**config.mk**
```make
export PLATFORM = ihp-sg13g2
export DESIGN_NAME = bypass_scoreboard
export DESIGN_NICKNAME = d
export VERILOG_FILES = /design/src/rtl/bypass_scoreboard_pkg.sv /design/src/rtl/bypass_scoreboard_operand_mux.sv /design/src/rtl/bypass_scoreboard.sv
export SDC_FILE = /design/constraint.sdc
export NUM_CORES = 1
export LEC_CHECK = 0
export ABC_AREA = 1
export BUFFER_PORTS_ARGS = -buffer_cell sg13g2_buf_2
export CAP_MARGIN = 0
export CORE_ASPECT_RATIO = 0.9
export CORE_MARGIN = 22
export CORE_UTILIZATION = 30
export DETAILED_ROUTE_END_ITERATION = 6
export PLACE_DENSITY = 0.5
export SYNTH_ARGS = -nofsm -noshare
export SYNTH_HDL_FRONTEND = slang
export SYNTH_HIERARCHICAL = 1
export SYNTH_SLANG_ARGS = --single-unit
export TNS_END_PERCENT = 100
```
**constraint.sdc**
```tcl
create_clock -name clk -period 3.97 [get_ports clk]
set_input_delay 0 -clock clk [delete_from_list [all_inputs] [get_ports clk]]
set_output_delay 0 -clock clk [all_outputs]
set_load 0.02 [all_outputs]
```
**src/rtl/bypass_scoreboard_pkg.sv**
```systemverilog
// Shared ISA definitions for the operand bypass / hazard unit.
package bypass_scoreboard_pkg;

    localparam int unsigned NREG = 32;

    typedef logic [4:0] reg_idx_t;

    localparam reg_idx_t REG_ZERO = 5'd0;

endpackage

```
**src/rtl/bypass_scoreboard_operand_mux.sv**
```systemverilog
// Per-slot operand resolution: priority search over bypass stages, then the
// long-latency completion port, then register-file data; flags slot hazards.
module bypass_scoreboard_operand_mux
    import bypass_scoreboard_pkg::*;
#(
    parameter int unsigned XLEN   = 64,
    parameter int unsigned NSTAGE = 2
) (
    input  reg_idx_t                 rs,
    input  logic [XLEN-1:0]          rf_data,
    input  logic [NSTAGE-1:0]        fwd_valid,
    input  logic [NSTAGE*5-1:0]      fwd_rd,
    input  logic [NSTAGE-1:0]        fwd_ready,
    input  logic [NSTAGE*XLEN-1:0]   fwd_data,
    input  logic                     cpl_valid,
    input  reg_idx_t                 cpl_rd,
    input  logic [XLEN-1:0]          cpl_data,
    input  logic                     pend,
    output logic [XLEN-1:0]          data,
    output logic                     hazard
);

    logic hit;
    logic cpl_hit;

    always_comb begin
        data    = rf_data;
        hazard  = 1'b0;
        hit     = 1'b0;
        cpl_hit = cpl_valid && (cpl_rd == rs);
        if (rs == REG_ZERO) begin
            data = '0;
        end else begin
            // Youngest match decides, so an unready young stage is never masked
            // by an older ready one.
            for (int unsigned s = 0; s < NSTAGE; s++) begin
                if (!hit && fwd_valid[s] && (fwd_rd[s*5 +: 5] == rs)) begin
                    hit    = 1'b1;
                    data   = fwd_data[s*XLEN +: XLEN];
                    hazard = !fwd_ready[s];
                end
            end
            if (!hit && cpl_hit) begin
                data = cpl_data;
            end
            if (pend && !cpl_hit) begin
                hazard = 1'b1;
            end
        end
    end

endmodule

```
**src/rtl/bypass_scoreboard.sv**
```systemverilog
// Operand bypass network plus long-latency scoreboard, occupancy counter and
// stall generation for the integer pipeline.
module bypass_scoreboard
    import bypass_scoreboard_pkg::*;
#(
    parameter int unsigned XLEN    = 64,
    parameter int unsigned NSRC    = 2,
    parameter int unsigned NSTAGE  = 2,
    parameter int unsigned MAXLONG = 4
) (
    input  logic                          clk,
    input  logic                          rst,
    input  logic [NSRC*5-1:0]             src_rs,
    input  logic [NSRC*XLEN-1:0]          src_data,
    input  logic [NSTAGE-1:0]             fwd_valid,
    input  logic [NSTAGE*5-1:0]           fwd_rd,
    input  logic [NSTAGE-1:0]             fwd_ready,
    input  logic [NSTAGE*XLEN-1:0]        fwd_data,
    input  logic                          issue_valid,
    input  logic                          issue_long,
    input  logic [4:0]                    issue_rd,
    input  logic                          cpl_valid,
    input  logic [4:0]                    cpl_rd,
    input  logic [XLEN-1:0]               cpl_data,
    output logic [NSRC*XLEN-1:0]          out,
    output logic                          stall,
    output logic [31:0]                   pending,
    output logic [$clog2(MAXLONG+1)-1:0]  long_cnt,
    output logic [31:0]                   stall_cycles
);

    localparam int unsigned CW = $clog2(MAXLONG + 1);

    logic [NREG-1:0] pending_q, pending_d;
    logic [CW-1:0]   long_cnt_q, long_cnt_d;
    logic [31:0]     stall_cycles_q, stall_cycles_d;

    logic [NSRC-1:0] slot_hazard;
    logic            issue_lv;
    logic            overflow;
    logic            waw;
    logic            set;
    logic            clr;

    for (genvar i = 0; i < NSRC; i++) begin : g_slot
        bypass_scoreboard_operand_mux #(
            .XLEN   (XLEN),
            .NSTAGE (NSTAGE)
        ) u_mux (
            .rs        (src_rs[5*i +: 5]),
            .rf_data   (src_data[XLEN*i +: XLEN]),
            .fwd_valid (fwd_valid),
            .fwd_rd    (fwd_rd),
            .fwd_ready (fwd_ready),
            .fwd_data  (fwd_data),
            .cpl_valid (cpl_valid),
            .cpl_rd    (cpl_rd),
            .cpl_data  (cpl_data),
            .pend      (pending_q[src_rs[5*i +: 5]]),
            .data      (out[XLEN*i +: XLEN]),
            .hazard    (slot_hazard[i])
        );
    end

    always_comb begin
        issue_lv = issue_valid && issue_long;
        clr      = cpl_valid && pending_q[cpl_rd];
        overflow = issue_lv && (long_cnt_q == CW'(MAXLONG)) && !clr;
        waw      = issue_lv && pending_q[issue_rd] && !(cpl_valid && (cpl_rd == issue_rd));
        stall    = (|slot_hazard) || overflow || waw;
        set      = issue_lv && !stall && (issue_rd != REG_ZERO);

        pending_d = pending_q;
        if (clr) begin
            pending_d[cpl_rd] = 1'b0;
        end
        // Applied after the clear so a same-register collision leaves it pending.
        if (set) begin
            pending_d[issue_rd] = 1'b1;
        end
        long_cnt_d = long_cnt_q + CW'(set) - CW'(clr);

        stall_cycles_d = stall_cycles_q;
        if (stall && (stall_cycles_q != '1)) begin
            stall_cycles_d = stall_cycles_q + 32'd1;
        end
    end

    always_ff @(posedge clk or posedge rst) begin
        if (rst) begin
            pending_q      <= '0;
            long_cnt_q     <= '0;
            stall_cycles_q <= '0;
        end else begin
            pending_q      <= pending_d;
            long_cnt_q     <= long_cnt_d;
            stall_cycles_q <= stall_cycles_d;
        end
    end

    assign pending      = pending_q;
    assign long_cnt     = long_cnt_q;
    assign stall_cycles = stall_cycles_q;

endmodule

```
# --- After elaboration in Yosys (flattened, before gate mapping) ---
# Index checks and enable logic that the tools add are counted.
word_totals:
  mem_count: 0
  latchBits: 0
  reg_bits: 67
  rom_bits: 0
  out_inout_bits: 196
  mem_bits_rw: 0
op_classes:
  n_reduce_logical: 41
  n_bitwise: 3
  order_cmp: 6
  multipliers: 0
  muxes: 38
  eq_ne: 9
  add_sub_neg: 3
  n_div: 0
  shift: 0
ops:
  columns: ["op", "count"]
  rows:
  - ["$mux 64", 8]
  - ["$mux 32", 2]
  - ["$eq 5x5->1", 7]
  - ["$add 32x1->32 const B", 1]
  - ["$and 32x32->32", 1]
  - ["$ne 32x32->1 const B", 1]
  - ["$not 32->32", 1]
  - ["$or 32x32->32", 1]
  - ["$logic_and 1x1->1", 24]
  - ["$lt 5x6->1 const B", 4]
  - ["$mux 1", 22]
  - ["$bmux 1 s5", 4]
  - ["$logic_not 1->1", 11]
  - ["$demux 1 s5", 2]
  - ["$ge 5x1->1 const B", 2]
  - ["$logic_not 5->1", 2]
  - ["$reduce_bool 5->1", 1]
  - ["$add 3x1->3", 1]
  - ["$eq 3x3->1 const B", 1]
  - ["$sub 3x1->3", 1]
  - ["$logic_or 1x1->1", 2]
  - ["$reduce_or 2->1", 1]

# --- Depth between registers and ports, before layout ---
# Gate-level depths: netlist of the first run.
depth:
  word_depth: 18
  depth_mapped: 22
  ltp_nobuf: 19

# --- Modules after synthesis ---
# Netlist of the first run, hierarchy kept.
by_module_without_submodules:
  columns: ["module", "n_inst", "cells_per_inst", "area_per_inst_um2"]
  rows:
  - ["bypass_scoreboard_operand_mux", 2, 782, 7665.8]
  - ["bypass_scoreboard", 1, 611, 7985.7]

# --- Worst setup path after synthesis of the first run ---
# OpenSTA, ideal clock, no wires.
synth_timing:
  path_kind: "register to register"
  startpoint: "register stall_cycles_q[0] (netlist: stall_cycles[0])"
  endpoint: "register stall_cycles_q[7] (netlist: stall_cycles[7])"
  t_arrival_ps: 2077
  required_time_ps: 3847
  setup_slack_ps: 1770
  setup_ps: 123
  stages_incl_launch_ff: 18
  n_path_buf: 3
  cell_sequence: "dfrbpq_1 -> nand2_2 -> nor3_2 -> nand4_1 -> nor3_2 -> nand4_1 -> nor3_2 -> nand4_1 -> nor3_2 -> nand4_1 -> nor3_2 -> nand3_1 -> buf_2 -> nand2_2 -> buf_8 -> buf_8 -> nor2_1 -> xnor2_1"
synth_via:
  elab_chain_cells: 2
  word_cells_on_any_way: 3
  cone_classes: "1 x add/sub; 1 x eq/ne; 1 x reduce/logical"
synth_rtl:
  columns: ["item", "line_no", "text"]
  rows:
  - ["start: declaration", "bypass_scoreboard.sv:36", "logic [31:0] stall_cycles_q, stall_cycles_d;"]
  - ["start signal: assignment", "bypass_scoreboard.sv:97", "stall_cycles_q <= stall_cycles_d;"]
  - ["parallel branches: the longest is 2 deep, another holds $add 32x1->32", null, null]
# Several ways; the timed one is not identified.
# A chain may end at the register's enable or synchronous reset.

# --- Worst setup path after layout of the first run ---
layout_timing:
  startpoint: "register stall_cycles_q[0] (netlist: stall_cycles[0])"
  endpoint: "register stall_cycles_q[4] (netlist: stall_cycles[4])"
# Same word-level chain as after synthesis.

==> flow_metrics.tcl, run 1 <==
set metrics [dict create \
    status "finished with violations" \
    violations "fanout limit" \
    post_cts_setup_driven_buffer_insertion_count 0 \
    tightestPinTransition_ns 0.5873 \
    netlist_area_um2 23320 \
    critical_path_depth 17 \
    vdd_ir_drop_max_uv 2623 \
    worstPathBufferInverterCount 3 \
    gp_congestion 0.6186 \
    startpoint "stall_cycles[0]" \
    numPortBuffers 554 \
    layout_worst_path_cycle_share_pct 73.42 \
    fillerInstances 5406 \
    amount_of_wire_on_metal4_after_detailed_routing_mm 4.004 \
    critPathRequiredTime_ns 4.07 \
    final_wirelength_mm 96.38 \
    timing.critical_path.to "stall_cycles[4]" \
    antenna_cells 0 \
    worstSetupEndpointType "register" \
    die_area_um2 104200 \
    tritoncts_num_sinks 67 \
    mostFrequentLayoutCells "buf_2, nand3_1, inv_1, nor2_2, buf_1" \
    rr_worst_depth 17 \
    grt_max_degree 17 \
    stdcell_area_um2 27950 \
    dr.first_iter.drc_count 1058 \
    critical_path_peak_fanout 8 \
    min_path_type "in -> async" \
    cts_max_level 4 \
    cts_inserted_buffers 17 \
    clk_root_buffer_cell "buf_16" \
    yosysWarnings 5 \
    start_util_pct 30.43 \
    finish.net_count 3159 \
    die_width_um 337.9 \
    synth.yosys.seq_area_share_pct 14.08 \
    rsz_0062_raised_after_global_routing "false" \
    setup_viol_count_final 0 \
    first_global_vias 16395 \
    critical_path.most_common_cell "nor3_2" \
    ff_latch_area_um2 3282 \
    critPathTopFamily "simple AND/OR/NAND/NOR gates" \
    areaGrowthSynthToFinish_pct 19.86 \
    cp-start-kind "register" \
    maxCapViolCount 0 \
    leakagePower_nw 3154 \
    drv_fanout 1 \
    layout_commonest_cell "buf_2" \
    drt_pre_antenna_iters 5 \
    boundaryPins 555 \
    dp.final_hpwl_mm 84.79 \
    period_minus_slack_ns 2.915 \
    grt_use_metal4_pct 0.3292 \
    antenna_violating_nets_post_route 0 \
    wire_per_inst_um 34.28 \
    antenna_found_initial 1 \
    cts.path.max_buffers 2 \
    gr-usage-metal3_pct 19.98 \
    worstReg2RegStart "stall_cycles[0]" \
    multi_input_comb_area_um2 15760 \
    cts.clk_slew.worst_paths_ns 0.02 \
    max_slew_margin_pct 76.58 \
    synthCells 2175 \
    r2r_slack_ns 1.06 \
    crit_path_slowest_cell "nand3_1" \
    grt_pass1_wl_mm 132.4 \
    synth-main-ff-cell "dfrbpq_1" \
    rows 69 \
    proportion_of_layout_cells_with_a_drive_suffix_above_1_pct 34.15 \
    detail_route.wirelength.metal2_mm 46.16 \
    route.metal3.wl_mm 45.87 \
    dr_total_vias 16463 \
    placed_area_um2 27110 \
    post_synth_num_cell_types 28 \
    ys_seq_elements 67 \
    post_cts_resized 0 \
    detail_route.drc_violations 0 \
    max_stage_delay_ns 0.24 \
    fmax_mhz 343.1 \
    floorplan.tapcells 0 \
    syn_nets 2534 \
    p_per_cell_area_nw_per_um2 124.4 \
    setup-tns-final_ns 0 \
    synth_area_per_cell_um2 10.72 \
    worst_skew_pair.late_latency_ns 0.22 \
    timing.setup.critical_path_class "reg -> reg" \
    max_clock_skew_ns 0.01210 \
    worst_ep_arrival_time_ns 3.02 \
    grt_use_total_pct 11.51 \
    timing.final.max_slew_violations 0 \
    global_route.peak_usage_layer "Metal2" \
    timing.rr.end "stall_cycles[4]" \
    globalRouteOverflowTotal 0 \
    metal2_usage_pct 26.29 \
    path_cells "nand2_2, nor3_2, nand4_1, nor3_2, nand4_1, nor3_2, nand4_1, nor3_2, nand4_1, nor3_2, nand3_1, nand2_2, buf_1, buf_1, buf_1, nor2_1, xnor2_1" \
    finalHoldViolations 0 \
    cts_tree "built" \
    chipHeight_um 308.5 \
    routed_via_density 5.857 \
    coreArea_um2 76620 \
    cts_hold_buffers 0 \
]
[area by class of cell]
cell class	instances	area share, %
clock inverter	13	0.2532
timing repair buffer	780	23.85
sequential	67	11.74
multi-input combinational	1679	56.39
clock buffer	17	2.759
inverter	255	5.005
[synth_stat cells, types with 37 or more instances]
library cell,n,area (µm²)
nand3_1,325,2948
inv_1,253,1377
nor2_2,248,2700
nand2_1,216,1568
a21oi_1,183,1660
nor2b_1,139,1261
nand2b_1,131,1188
nand2_2,130,1415
nor2_1,87,631.4
o21ai_1,73,662.3
dfrbpq_1,67,3282
buf_1,56,406.4
buf_8,49,1156
nor3_1,40,362.9
a22oi_1,37,401.4
[cells by family after synthesis]
logic type	count (synthesis)	share of synthesized area [%]
and+or+nand+nor	1340	53.04
buffers and inverters	429	18.34
DFF	67	14.08
AOI/OAI and AO/OA	295	11.81
xor gates and xnor gates	44	2.739
[flip-flops by register name (all words and copies together) (netlist names)]
signal,count
pending,32
stall_cycles,32
long_cnt,3
[metal layers]
metal   share of wire, %  vias to the layer above
Metal5              0.35                        -
Metal4               4.2                       38
Metal3                48                      594
Metal2                48                     7648
Metal1                 -                     8183
[where the power goes]
part | internal (mW) | total, mW | switching (mW)
clock | 0.627 | 0.903 | 0.273
combinational | 0.522 | 1.31 | 0.785
sequential | 1.11 | 1.27 | 0.153
total | 2.26 | 3.48 | 1.21
[through the flow]
step | std cells | utilization [%] | setup WS, ns | hold slack (ns) | power, mW
4_1_cts | 2811 | 36.48 | 1.021 | 0.05835 | 3.484
3_5_place_dp | 2781 | 35.38 | 1.042 | 0.2656 | 2.574
6_report | 2811 | 36.48 | 1.055 | 0.07574 | 3.477
3_3_place_gp | 2781 | 35.38 | 1.182 | 0.2603 | 2.573
5_1_grt | 2811 | 36.48 | 0.7178 | 0.06269 | 3.636
2_1_floorplan | 2175 | - | 1.770 | 0.1733 | 1.975
[how the worst min path moves through the flow]
stage / endpoint / start / slack, ns / cells past startpoint
2_1_floorplan: pending[4] / issue_rd[3] / 0.17 / 3
3_3_place_gp: stall_cycles[18] / stall_cycles[18] / 0.26 / 1
3_5_place_dp: stall_cycles[7] / stall_cycles[7] / 0.27 / 1
4_1_cts: stall_cycles[13] / rst / 0.06 / 2
5_1_grt: stall_cycles[13] / rst / 0.06 / 2
6_report: stall_cycles[13] / rst / 0.08 / 2
Note: power is estimated with default switching activity, not from simulation.
==> run 2, diff against run 1 <==
- ABC_AREA: 1 -> 0
- PLACE_DENSITY: 0.5 -> 0.53
- clock period: 3.97 -> 2.8 ns (I/O delays scaled with it)
==> run 2 against run 1 <==
  * Clock skew down 0.0052 ns
  * Critical endpoint is now pending[19]
  * Wire length down 26%
  * Via count down 24%
  * Cell area down 18%
  * The flow still finishes with violations (fanout limit)
  * Core utilization up 2.3 points
  * Hold slack worse by 0.074 ns
  * Largest cell class unchanged
  * Synthesized cell count down 36%
  * Combinational power up 47%
  * Setup slack worse by 0.57 ns
  * Count of clock-buffer cells in the layout unchanged
==> flow_metrics.tcl, run 2 <==
set metrics [dict create \
    areaGrowthSynthToFinish_pct 28.48 \
    dr.first_iter.drc_count 580 \
    antenna_cells 0 \
    synthCells 1387 \
    detail_route.drc_violations 0 \
    antenna_found_initial 0 \
    synth.top_cells.by_count "nor2b_1, o21ai_1, a21oi_1, a22oi_1, dfrbpq_1" \
    cts.path.max_buffers 2 \
    rsz_0062_raised_after_global_routing "false" \
    cts_inserted_buffers 17 \
    status "finished with violations" \
    period_minus_slack_ns 2.318 \
    synth-main-ff-cell "dfrbpq_1" \
    vdd_ir_drop_max_uv 4274 \
    p_per_cell_area_nw_per_um2 222.5 \
    power_mw 5.120 \
    synth_top_area_share_pct 20.06 \
    cp-start-kind "register" \
    wire_per_inst_um 35.52 \
    timing.final.max_slew_violations 0 \
    post_cts_setup_driven_buffer_insertion_count 0 \
    rr_worst_depth 13 \
    grt_use_total_pct 10.64 \
    leakagePower_nw 2382 \
    layout_commonest_cell "buf_2" \
    cts_tree "built" \
    antenna_violating_nets_post_route 0 \
    top_cells_by_area_in_the_synthesized_netlist "nor2b_1, dfrbpq_1, o21ai_1" \
    boundaryPins 555 \
    final_core_util_pct 38.79 \
    die_area_um2 83170 \
    finalHoldViolations 0 \
    tritoncts_num_sinks 67 \
    cts.clk_slew.worst_paths_ns 0.03 \
    first_global_vias 12653 \
    worstReg2RegStart "pending[7]" \
    min_path_type "in -> reg" \
    post_cts_resized 0 \
    yosysWarnings 5 \
    timing.critical_path.to "pending[19]" \
    r2r_slack_ns 0.48 \
    fmax_mhz 431.5 \
    grt_max_degree 17 \
    coreArea_um2 59320 \
    startpoint "pending[7]" \
    yosysMostFrequentCell "nor2b_1" \
    layout_worst_path_cycle_share_pct 82.77 \
    post_synth_num_cell_types 36 \
    netlist_area_um2 17910 \
    floorplan.tapcells 0 \
    setup-tns-final_ns 0 \
    syn_nets 1746 \
    maxCapViolCount 0 \
    synth_area_per_cell_um2 12.91 \
    finish.net_count 2367 \
    placement.setup.worst_slack_ns 0.3495 \
    cts_hold_buffers 0 \
    setup_viol_count_final 0 \
    critPathRequiredTime_ns 2.95 \
    synth.yosys.seq_area_share_pct 18.33 \
    numPortBuffers 554 \
    cts_max_level 4 \
    path_cells "mux4_1, mux4_1, mux2_1, a22oi_1, a21oi_1, nor2_1, nand4_1, nor2b_1, a22oi_1, a21oi_1, nand3_1, buf_1, o21ai_1" \
    crit_path_slowest_cell "dfrbpq_1" \
    max_slew_margin_pct 77.56 \
    critical_path_peak_fanout 8 \
    violations "fanout limit" \
    rows 61 \
    max_clock_skew_ns 0.006865 \
    chipHeight_um 275.8 \
    timing.setup.critical_path_class "reg -> reg" \
    worst_slack_ns 0.4824 \
    drt_pre_antenna_iters 4 \
    ys_seq_elements 67 \
    dr_total_vias 12482 \
    dp.final_hpwl_mm 61.83 \
    timing.rr.end "pending[19]" \
    worst_skew_pair.late_latency_ns 0.29 \
    worst_ep_arrival_time_ns 2.47 \
    max_stage_delay_ns 0.26 \
    start_util_pct 30.19 \
    worstSetupEndpointType "register" \
    tightestPinTransition_ns 0.5627 \
    clk_root_buffer_cell "buf_8" \
    proportion_of_layout_cells_with_a_drive_suffix_above_1_pct 30.11 \
    routed_via_density 6.182 \
    globalRouteOverflowTotal 0 \
    grt_pass1_wl_mm 99.80 \
    mostFrequentLayoutCells "buf_2, nor2b_1, o21ai_1, buf_1, a21oi_1" \
    die_width_um 301.6 \
    final_wirelength_mm 71.72 \
    post-synth-top-area-cell "nor2b_1" \
    drv_fanout 1 \
    gp_congestion 0.6283 \
]
==> run 2: cell count changes in the layout (fill, tap and decap cells not counted), sizes merged, moves of 116 or more <==
cell	previous run	this run
nand2	346	23
nor2	335	18
nand3	325	22
nor2b	143	396
inv	268	40
o21ai	73	195
nand2b	131	15
==> run 2: worst min path at each step <==
stage                          start               end  slack (ns)  cells after the start
CTS                      issue_rd[0]        pending[4]       0.002                      3
detailed placement  stall_cycles[11]  stall_cycles[11]        0.26                      1
global route             issue_rd[0]        pending[4]        0.01                      3
floorplan               cpl_data[36]          out[100]        0.18                      2
finish                   issue_rd[0]        pending[4]       0.002                      3
global placement    stall_cycles[11]  stall_cycles[11]        0.26                      1
==> run 2: cell families (layout without fill, tap and decap cells) <==
family	after synthesis	in the layout	share of synthesized area [%]
AOI/OAI and AO/OA	475	475	25.54
xor gates and xnor gates	68	68	5.513
buffers and inverters	170	802	12.81
DFF	67	67	18.33
muxes	47	47	7.438
and+or+nand+nor	560	560	30.37
==> run 2: where the power goes <==
part / switching, mW / total (mW) / internal [mW]
sequential: 0.280 / 1.94 / 1.66
combinational: 1.06 / 1.93 / 0.878
clock: 0.373 / 1.24 / 0.868
total: 1.71 / 5.12 / 3.41
==> run 2: layout make-up <==
cell class,count,area [µm²]
fillers,3979,36310
multi-input cells,1150,12330
repair buffers,745,6427
flip-flops and latches,67,3282
clock buffers,17,749.3
inverters,27,147.0
clock inverters,13,70.76
==> run 2: through the flow <==
step	hold WS, ns	area (µm²)	cells
final	0.001697	23010	2019
after global routing	0.01459	23010	2019
after CTS	0.002066	23010	2019
after detailed placement	0.2626	22190	1989
after global placement	0.2639	22190	1989
after floorplan	0.1822	17910	1387
==> run 2: routing by layer <==
| metal | share of wire [%] | vias to the layer above | global-route usage [%] | routed length [µm] |
|---|---|---|---|---|
| Metal1 | - | 6223 | - | - |
| Metal2 | 49 | 5933 | 24.56 | 34900 |
| Metal3 | 49 | 322 | 18.48 | 35070 |
| Metal4 | 2.4 | 4 | 0.06160 | 1713 |
| Metal5 | 0.046 | - | 0 | 33 |
==> run 2: worst max-delay path, delay by kind of cell (launching register included) <==
kind                   cells  cell delay, ns
AO/OA/AOI/OAI              5            0.64
multiplexers               3            0.56
buffers and inverters      1            0.19
flip-flops                 1            0.26
AND/OR/NAND/NOR            4            0.52
==> run 3, diff against run 2 <==
- ABC_AREA: 0 -> 1
- PLACE_DENSITY: 0.53 -> 0.52
- clock period: 2.8 -> 2.1 ns (I/O delays scaled with it)
==> run 3 against run 2 <==
  * The flow finishes with violations (fanout limit, setup timing)
  * Setup slack worse by 0.50 ns
  * Register-to-register slack worse by 0.50 ns
  * Core utilization fell by 0.52 points
  * Clock power is 37% higher
  * Count of clock-buffer cells in the layout unchanged
  * Final cell count grew 45%
  * Largest power group is now combinational cells
  * Highest routed layer unchanged
==> flow_metrics.tcl, run 3 (same netlist as run 1, synthesis figures left out) <==
set metrics [dict create \
    finish.net_count 3273 \
    die_area_um2 104200 \
    antenna_violating_nets_post_route 0 \
    final_cell_count_no_fill 2925 \
    cp-start-kind "register" \
    drv_fanout 1 \
    worst_skew_pair.late_latency_ns 0.21 \
    timing.final.max_slew_violations 0 \
    period_minus_slack_ns 2.115 \
    path_cells "nand2_2, nor3_2, nand4_1, buf_2, nor3_2, nand4_1, buf_4, nor3_2, nand4_1, nor3_2, nand4_1, nor3_2, nand3_1, nand2_2, buf_8, nor2_2, xnor2_1" \
    gp_congestion 0.6095 \
    worstReg2RegStart "stall_cycles[1]" \
    worst_ep_arrival_time_ns 2.21 \
    antenna_found_initial 0 \
    coreArea_um2 76620 \
    max_clock_skew_ns 0.007093 \
    routed_via_density 5.757 \
    status "finished with violations" \
    critical_path.most_common_cell "nor3_2" \
    vdd_ir_drop_max_uv 4774 \
    wire_per_inst_um 33.09 \
    cts_tree "built" \
    proportion_of_layout_cells_with_a_drive_suffix_above_1_pct 36.21 \
    finalHoldViolations 0 \
    layout_worst_path_cycle_share_pct 100.7 \
    detail_route.wirelength.metal2_mm 46.38 \
    fillerInstances 5371 \
    dr_total_vias 16840 \
    worst_slack_ns -0.01483 \
    r2r_slack_ns -0.01 \
    grt_max_degree 17 \
    first_global_vias 16667 \
    worstSetupEndpointType "register" \
    critPathTopFamily "simple AND/OR/NAND/NOR gates" \
    critical_path_peak_fanout 8 \
    fmax_mhz 472.9 \
    min_path_type "in -> async" \
    route.metal3.wl_mm 46.27 \
    leakagePower_nw 3083 \
    layout_commonest_cell "buf_2" \
    grt_use_total_pct 11.52 \
    antenna_cells 0 \
    tightestPinTransition_ns 0.3446 \
    timing.setup.critical_path_class "reg -> reg" \
    cts_max_level 4 \
    rr_worst_depth 17 \
    max_stage_delay_ns 0.18 \
    worstPathBufferInverterCount 3 \
    highest-signal-layer "Metal5" \
    rows 69 \
    critPathRequiredTime_ns 2.19 \
    amount_of_wire_on_metal4_after_detailed_routing_mm 4.008 \
    final_wirelength_mm 96.80 \
    cts.clk_slew.worst_paths_ns 0.02 \
    cell_count_after_placement 2882 \
    grt_pass1_wl_mm 132.8 \
    drt_pre_antenna_iters 4 \
    final_core_util_pct 38.26 \
    tritoncts_num_sinks 67 \
    globalRouteOverflowTotal 0 \
    dr.first_iter.drc_count 1025 \
    mostFrequentLayoutCells "buf_2, nand3_1, buf_1, nor2_2, inv_1" \
    p_per_cell_area_nw_per_um2 230.9 \
    detail_route.drc_violations 0 \
    floorplan.tapcells 0 \
    boundaryPins 555 \
    crit_path_slowest_cell "dfrbpq_2" \
    critical_path_depth 17 \
    chipHeight_um 308.5 \
    setup_viol_count_final 11 \
    setup-tns-final_ns -0.06109 \
    violations "fanout limit, setup timing" \
    maxCapViolCount 0 \
    dp.final_hpwl_mm 85.29 \
    cts.path.max_buffers 2 \
    start_util_pct 30.43 \
    areaGrowthSynthToFinish_pct 25.72 \
    rsz_0062_raised_after_global_routing "true" \
    die_width_um 337.9 \
    numPortBuffers 554 \
    max_slew_margin_pct 86.26 \
    timing.rr.end "stall_cycles[2]" \
    cts_inserted_buffers 17 \
    clk_root_buffer_cell "buf_16" \
]
run 3: changes by cell type in the layout (fill, tap and decap cells not counted), sizes merged, moves of 38 or more:
cell,before,now
a21oi,142,183
a22oi,134,37
buf,762,911
inv,40,268
nand2,23,346
nand2b,15,131
nand3,22,325
nor2,18,335
nor2b,396,143
o21ai,195,73
xor2,47,9
run 3: timing repair:
item / 4_1_cts / 5_1_grt
pin swaps: 1 / 20
hold buffers: 0 / 0
endpoints found under the setup margin: 10 / 67
resized for setup: 3 / 64
setup buffers: 7 / 8
run 3: worst max path at each step:
| stage | startpoint | endpoint | slack, ns |
|---|---|---|---|
| 2_1_floorplan | stall_cycles[0] | stall_cycles[7] | -0.1 |
| 3_3_place_gp | src_rs[7] | pending[20] | 0.003 |
| 3_5_place_dp | pending[0] | pending[9] | -0.02 |
| 4_1_cts | stall_cycles[2] | stall_cycles[10] | 0.003 |
| 5_1_grt | stall_cycles[1] | stall_cycles[3] | -0.19 |
| 6_report | stall_cycles[1] | stall_cycles[2] | -0.01 |
run 3: through the flow:
stage          hold slack [ns]  setup slack (ns)  instance area (µm²)  power, mW
2_1_floorplan           0.1733          -0.09975                23320      3.734
3_3_place_gp            0.2615          0.002854                28090      4.971
3_5_place_dp            0.2580          -0.01834                28100      4.985
4_1_cts                 0.1339          0.002514                29010      6.703
5_1_grt                 0.1689           -0.1889                29320      7.078
6_report                0.1596          -0.01483                29320      6.769
run 3: metal layers:
| metal | up-vias | GRT usage [%] |
|---|---|---|
| Metal1 | 8426 | - |
| Metal2 | 7816 | 26.27 |
| Metal3 | 587 | 20.12 |
| Metal4 | 11 | 0.2551 |
| Metal5 | - | 0 |
run 3: cell type report:
class                   instances  area (µm²)  area share [%]
multi-input cells            1679       15900           54.23
clock buffers                  17       771.1           2.630
flip-flops and latches         67        3297           11.25
repair buffers                894        7865           26.83
inverters                     255        1415           4.827
clock inverters                13       70.76          0.2414
run 3: power breakdown:
group	total [mW]	internal, mW	switching [mW]
sequential	2.30	2.12	0.188
clock	1.70	1.19	0.511
combinational	2.77	1.11	1.66
